<file path="src/rtl/keccak_pkg.sv">
// Shared constants and types for the Keccak rate-block padding stream.
// Holds the domain-separation suffixes, the final pad bit and the FSM state encoding.
package keccak_pkg;

    localparam int DEFAULT_RATE_BITS = 1088;
    localparam int DEFAULT_IN_W      = 64;

    localparam logic [7:0] SUFFIX_SHA3  = 8'h06;
    localparam logic [7:0] SUFFIX_SHAKE = 8'h1F;
    localparam logic [7:0] FINAL_BIT    = 8'h80;

    typedef enum logic [1:0] {
        ST_FILL,
        ST_EMIT,
        ST_EMIT_PAD
    } state_t;

    function automatic logic [7:0] suffix_of(input logic mode);
        return mode ? SUFFIX_SHAKE : SUFFIX_SHA3;
    endfunction

endpackage

</file>
<file path="src/rtl/keccak_pad_mask.sv">
// Combinational pad generator: for message length n (bytes) gives a keep mask for
// bytes below n and the pad pattern (suffix at n, 0x80 OR-ed into the last rate byte).
module keccak_pad_mask
    import keccak_pkg::*;
#(
    parameter int RATE_BITS = DEFAULT_RATE_BITS,
    localparam int RATE_BYTES = RATE_BITS / 8,
    localparam int NW = $clog2(RATE_BYTES + 1)
) (
    input  logic [NW-1:0]        n_i,
    input  logic [7:0]           suffix_i,
    output logic [RATE_BITS-1:0] keep_o,
    output logic [RATE_BITS-1:0] pad_o
);

    // Byte 0 sits at the most significant end of the block.
    for (genvar gi = 0; gi < RATE_BYTES; gi++) begin : g_byte
        localparam logic [NW-1:0] IDX = NW'(gi);
        localparam logic [7:0] TAIL = (gi == RATE_BYTES - 1) ? FINAL_BIT : 8'h00;

        assign keep_o[RATE_BITS-1-8*gi -: 8] = (IDX < n_i) ? 8'hFF : 8'h00;
        assign pad_o[RATE_BITS-1-8*gi -: 8]  = ((IDX == n_i) ? suffix_i : 8'h00) | TAIL;
    end

endmodule

</file>
<file path="src/rtl/keccak_pad_stream.sv">
// Packs a byte-stream of IN_W-bit words into Keccak rate blocks and applies
// SHA3/SHAKE multi-rate padding, emitting an extra pad-only block when needed.
module keccak_pad_stream
    import keccak_pkg::*;
#(
    parameter int RATE_BITS = DEFAULT_RATE_BITS,
    parameter int IN_W      = DEFAULT_IN_W
) (
    input  logic                     clk,
    input  logic                     rst,
    input  logic                     mode,
    input  logic                     in_valid,
    output logic                     in_ready,
    input  logic [IN_W-1:0]          in_data,
    input  logic                     in_last,
    input  logic [$clog2(IN_W/8):0]  in_bytes,
    output logic                     out_valid,
    input  logic                     out_ready,
    output logic [RATE_BITS-1:0]     out_block,
    output logic                     out_last
);

    localparam int BPW        = IN_W / 8;
    localparam int WORDS      = RATE_BITS / IN_W;
    localparam int RATE_BYTES = RATE_BITS / 8;
    localparam int NW         = $clog2(RATE_BYTES + 1);
    localparam int WPW        = $clog2(WORDS + 1);
    localparam int IBW        = $clog2(BPW) + 1;

    state_t                 state_q, state_d;
    logic [WPW-1:0]         wp_q, wp_d;
    logic                   pend_q, pend_d;
    logic                   mode_q, mode_d;
    logic                   msg_start_q, msg_start_d;
    logic                   last_q, last_d;
    logic [RATE_BITS-1:0]   block_q, block_d;

    logic [RATE_BITS-1:0]   written;
    logic [RATE_BITS-1:0]   keep_mask;
    logic [RATE_BITS-1:0]   pad_bytes;
    logic [NW-1:0]          n_fill;
    logic [NW-1:0]          pad_n;
    logic [7:0]             suffix;
    logic                   final_slot;
    logic                   full_word;

    assign final_slot = (wp_q == WPW'(WORDS - 1));
    assign full_word  = (in_bytes == IBW'(BPW));
    assign n_fill     = NW'(wp_q) * NW'(BPW) + NW'(in_bytes);

    // In FILL the first word of a message uses the live mode; otherwise the latched one.
    assign pad_n  = (state_q == ST_FILL) ? n_fill : '0;
    assign suffix = suffix_of((state_q == ST_FILL && msg_start_q) ? mode : mode_q);

    keccak_pad_mask #(
        .RATE_BITS (RATE_BITS)
    ) u_pad_mask (
        .n_i      (pad_n),
        .suffix_i (suffix),
        .keep_o   (keep_mask),
        .pad_o    (pad_bytes)
    );

    always_comb begin
        written = block_q;
        for (int i = 0; i < WORDS; i++) begin
            if (wp_q == WPW'(i)) begin
                written[RATE_BITS-1-i*IN_W -: IN_W] = in_data;
            end
        end
    end

    always_comb begin
        state_d     = state_q;
        wp_d        = wp_q;
        pend_d      = pend_q;
        mode_d      = mode_q;
        msg_start_d = msg_start_q;
        last_d      = last_q;
        block_d     = block_q;
        in_ready    = (state_q == ST_FILL);
        out_valid   = (state_q != ST_FILL);

        unique case (state_q)
            ST_FILL: begin
                if (in_valid) begin
                    if (msg_start_q) begin
                        mode_d = mode;
                    end
                    msg_start_d = in_last;
                    if (in_last && !(full_word && final_slot)) begin
                        block_d = (written & keep_mask) | pad_bytes;
                        last_d  = 1'b1;
                        wp_d    = '0;
                        state_d = ST_EMIT;
                    end else begin
                        block_d = written;
                        if (final_slot) begin
                            // A full last word in the final slot leaves no room for padding.
                            pend_d  = in_last;
                            last_d  = 1'b0;
                            wp_d    = '0;
                            state_d = ST_EMIT;
                        end else begin
                            wp_d = wp_q + 1'b1;
                        end
                    end
                end
            end
            ST_EMIT: begin
                if (out_ready) begin
                    if (pend_q) begin
                        block_d = pad_bytes;
                        last_d  = 1'b1;
                        pend_d  = 1'b0;
                        state_d = ST_EMIT_PAD;
                    end else begin
                        block_d = '0;
                        last_d  = 1'b0;
                        state_d = ST_FILL;
                    end
                end
            end
            ST_EMIT_PAD: begin
                if (out_ready) begin
                    block_d = '0;
                    last_d  = 1'b0;
                    state_d = ST_FILL;
                end
            end
            default: state_d = ST_FILL;
        endcase
    end

    always_ff @(posedge clk or posedge rst) begin
        if (rst) begin
            state_q     <= ST_FILL;
            wp_q        <= '0;
            pend_q      <= 1'b0;
            mode_q      <= 1'b0;
            msg_start_q <= 1'b1;
            last_q      <= 1'b0;
            block_q     <= '0;
        end else begin
            state_q     <= state_d;
            wp_q        <= wp_d;
            pend_q      <= pend_d;
            mode_q      <= mode_d;
            msg_start_q <= msg_start_d;
            last_q      <= last_d;
            block_q     <= block_d;
        end
    end

    assign out_block = block_q;
    assign out_last  = last_q;

endmodule

</file>
<file path="config.mk">
export PLATFORM = asap7
export DESIGN_NAME = keccak_pad_stream
export DESIGN_NICKNAME = d
export VERILOG_FILES = /design/src/rtl/keccak_pkg.sv /design/src/rtl/keccak_pad_mask.sv /design/src/rtl/keccak_pad_stream.sv
export SDC_FILE = /design/constraint.sdc
export NUM_CORES = 2
export LEC_CHECK = 0
export ABC_CLOCK_PERIOD_IN_PS = 6070
export CORE_MARGIN = 2
export CORE_UTILIZATION = 40
export CORNER = TC
export CTS_BUF_LIST = BUFx16f_ASAP7_75t_R
export CTS_CLUSTER_SIZE = 40
export DETAILED_ROUTE_END_ITERATION = 8
export DONT_BUFFER_PORTS = 1
export PLACE_DENSITY = 0.69
export SKIP_CTS_REPAIR_TIMING = 1
export SLEW_MARGIN = 20
export SYNTH_ARGS = -nofsm -noshare
export SYNTH_HDL_FRONTEND = slang
export SYNTH_SLANG_ARGS = --single-unit
export TNS_END_PERCENT = 50
</file>
<file path="constraint.sdc">
# times in ps, capacitances in fF
create_clock -name clk -period 6070 [get_ports clk]
set_clock_uncertainty 5 [all_clocks]
set_input_delay 1214 -clock clk [delete_from_list [all_inputs] [get_ports clk]]
set_output_delay 1214 -clock clk [all_outputs]
set_load 5 [all_outputs]
</file>
==> flow_metrics.tcl <==
set metrics [dict create \
    setup-tns-final_ps 0 \
    gp_congestion 0.6375 \
    die_h_um 48.35 \
    netlist_instances 5228 \
    synth_cell_type_count 41 \
    clock-sinks 1099 \
    grt_max_degree 204 \
    gr-total-overflow 0 \
    grt_pass1_vias 51490 \
    end_kind "flop" \
    port-buffer-count 0 \
    hold_class "flop to flop" \
    peakVddDrop_mv 0.3349 \
    dp_cells 6393 \
    start_util_pct 40.38 \
    routed_via_density 10.46 \
    leakage_nw 565.6 \
    r2r_slack_ps 5251 \
    tightest_slew_ps 275.5 \
    intPower_uw 243.8 \
    power_switching_uw 183.5 \
    timing.slew.headroom_pct 13.92 \
    routed_wl_um 36910 \
    synth_area_leaders "DFFASRHQNx1 (53%), AO221x1 (6.2%), INVx1 (6.2%)" \
    nets 6136 \
    status "complete, no violations" \
    synth_most_common_cell "INVx1" \
    reg2reg_depth 8 \
    ys.flop_type "DFFASRHQNx1" \
    rsz0062_at_grt "no" \
    h-tree-depth 2 \
    yosys.area.top_type "DFFASRHQNx1" \
    power_density_nw_per_um2 500.8 \
    required_ps 6139 \
    pwr-share-comb_pct 28.8 \
    clkLatencyLatePin_ps 98 \
    critPathLaunch "in_valid" \
    start_kind "primary input" \
    yosys_warnings 1 \
    synth_top_area_share_pct 52.94 \
    synth_area_um2 786.9 \
    fillers 9277 \
    crit_fanout 106 \
    wl_per_cell_um 5.660 \
    io_pins 1165 \
    cts_max_path_buffers 3 \
    vias 68190 \
    core_um2 1949 \
    cts_root_buffer "BUFx16f" \
    drv_cap 0 \
    place_area_um2 823.2 \
    drt_iter0_markers 3149 \
    grt_usage_pct 17.83 \
    grt_pass1_wl_um 46440 \
    pwr-share-seq_pct 34.0 \
    power.clock.fraction_pct 37.2 \
    postSynthAreaPerCell_um2 0.1505 \
    timing.final.crit_share_pct 28.12 \
    num_rows 163 \
    p_sw_share_pct 42.89 \
    drive_gt1_share_pct 14.56 \
    hpwlAfterDp_um 27640 \
    ant_nets 0 \
    diodes 0 \
    async_flop_share_pct 100.0 \
    drv_slew 0 \
    fmax_mhz 585.8 \
    die-width_um 48.35 \
    cts_tree "built" \
    yosysSeqAreaShare_pct 52.94 \
    clkTransAtPathRegs_ps 17 \
    fin_crit_ps 1707 \
    cp-endpoint "out_block[142]$_DFFE_PP0P_" \
    areaGrowthSynthToFinish_pct 8.558 \
    setup_viol 0 \
    worstSetupPathType "primary input to flop" \
    dr.pass1.iters 7 \
    postLayoutCoreUtil_pct 43.84 \
    finalWorstSetupSlack_ps 4363 \
    final_cells 6521 \
    hold_viol_final 0 \
    critPathArrivalTime_ps 1776 \
    dp_slack_ps 4315 \
    dieArea_um2 2338 \
    r2r-end "out_block[938]$_DFFE_PP0P_" \
    yosys_register_bits 1099 \
    design_area_um2 854.3 \
    cts_buffers 61 \
    timing.rr.start "state_q[0]$_DFFE_PP0P_" \
    synth_common_cells "INVx1 (1,112), DFFASRHQNx1 (1,099), AO21x1 (494)" \
    drcViolationCount 0 \
]
## per-layer routing
metal | GRT usage [%] | part of all wire, % | routed length, um | vias up
M1 | - | - | - | 19390
M2 | 33.27 | 25 | 9379 | 37430
M3 | 34.06 | 45 | 16430 | 9651
M4 | 13.98 | 22 | 8295 | 1600
M5 | 7.071 | 7.3 | 2693 | 99
M6 | 0.1515 | 0.21 | 76 | 17
M7 | 0.1630 | 0.11 | 40 | -
## cell type report
class                      count  area [um2]  area share (%)
inverter                    1112       48.73           5.704
sequential                  1099       416.6           48.77
multi-input combinational   2624       292.7           34.26
timing repair buffer          65       9.885           1.157
clock buffer                  62       19.89           2.328
tap                          408       11.90           1.393
clock inverter                52       6.561          0.7680
tie                         1099       48.07           5.627
## worst max-delay path: stages
cell and delay [ps]:
BUFx24 32, AND2x2 59, AO21x1 28, AO22x2 59, BUFx6f 61, NAND2x1 121
OA211x2 53
## logic make-up (layout without fill, tap and decap cells)
family          count (synthesis)  after routing  share of synthesized area, %
compound gates               1773           1773                         27.48
xor+xnor                        2              2                       0.04076
buf+inv                      1504           1291                         9.870
flops                        1099           1099                         52.94
other cells                     1           1099                      0.005558
simple gates                  849            849                         9.668
## worst min path at each step
stage,start,endpoint,slack [ps],cells past startpoint
detailed placement,out_block[803]$_DFFE_PP0P_,out_block[803]$_DFFE_PP0P_,52,1
global placement,out_block[804]$_DFFE_PP0P_,out_block[804]$_DFFE_PP0P_,52,1
finish,out_block[972]$_DFFE_PP0P_,out_block[972]$_DFFE_PP0P_,52,1
floorplan,out_block[801]$_DFFE_PP0P_,out_block[801]$_DFFE_PP0P_,50,1
CTS,out_block[802]$_DFFE_PP0P_,out_block[802]$_DFFE_PP0P_,52,1
global route,out_block[802]$_DFFE_PP0P_,out_block[802]$_DFFE_PP0P_,53,1
## power groups by stage
stage	clock network (mW)	registers, mW	logic, mW
2_1_floorplan	0	0.149	0.0952
3_3_place_gp	0	0.149	0.118
3_5_place_dp	0	0.149	0.119
4_1_cts	0.158	0.146	0.119
5_1_grt	0.164	0.146	0.126
6_report	0.159	0.146	0.123
## registers in the layout, summed over array words and instances, names as in the netlist
register	flops
msg_start_q	1
wp_q	5
state_q	2
mode_q	1
pend_q	1
out_block	1088
out_last	1
## layout by cell type (no fill, tap or decap), types with 3 or more instances in the layout
| master | n |
|---|---|
| TIEHIx1 | 1099 |
| INVx6 | 3 |
| INVx2 | 17 |
| BUFx3 | 39 |
| OA211x2 | 140 |
| AND3x1 | 264 |
| AO22x1 | 71 |
| CKINVDCx5p33 | 3 |
| INVx1 | 1113 |
| AO31x2 | 7 |
| AO32x1 | 406 |
| AO222x2 | 193 |
| AOI22x1 | 9 |
| OA21x2 | 41 |
| OAI22x1 | 13 |
| AND5x1 | 3 |
| NAND3x1 | 7 |
| AND2x2 | 244 |
| BUFx6f | 14 |
| AND4x1 | 42 |
| BUFx16f | 65 |
| AO211x2 | 4 |
| INVx5 | 5 |
| OAI21x1 | 34 |
| OR3x1 | 72 |
| AO21x1 | 493 |
| NAND2x1 | 69 |
| OR5x1 | 3 |
| BUFx24 | 7 |
| INVx3 | 8 |
| OR4x1 | 26 |
| DFFASRHQNx1 | 1099 |
| AO221x1 | 334 |
| NOR2x1 | 46 |
| OR2x2 | 69 |
| AOI21x1 | 17 |
| INVx4 | 7 |
| OA33x2 | 3 |
## stage by stage
step / hold WS [ps] / power, mW
detailed placement: 52.13 / 0.2682
global route: 53.49 / 0.4359
finish: 52.14 / 0.4279
floorplan: 49.78 / 0.2441
CTS: 51.94 / 0.4228
global placement: 51.72 / 0.2669
(Power assumes the default switching activity.)
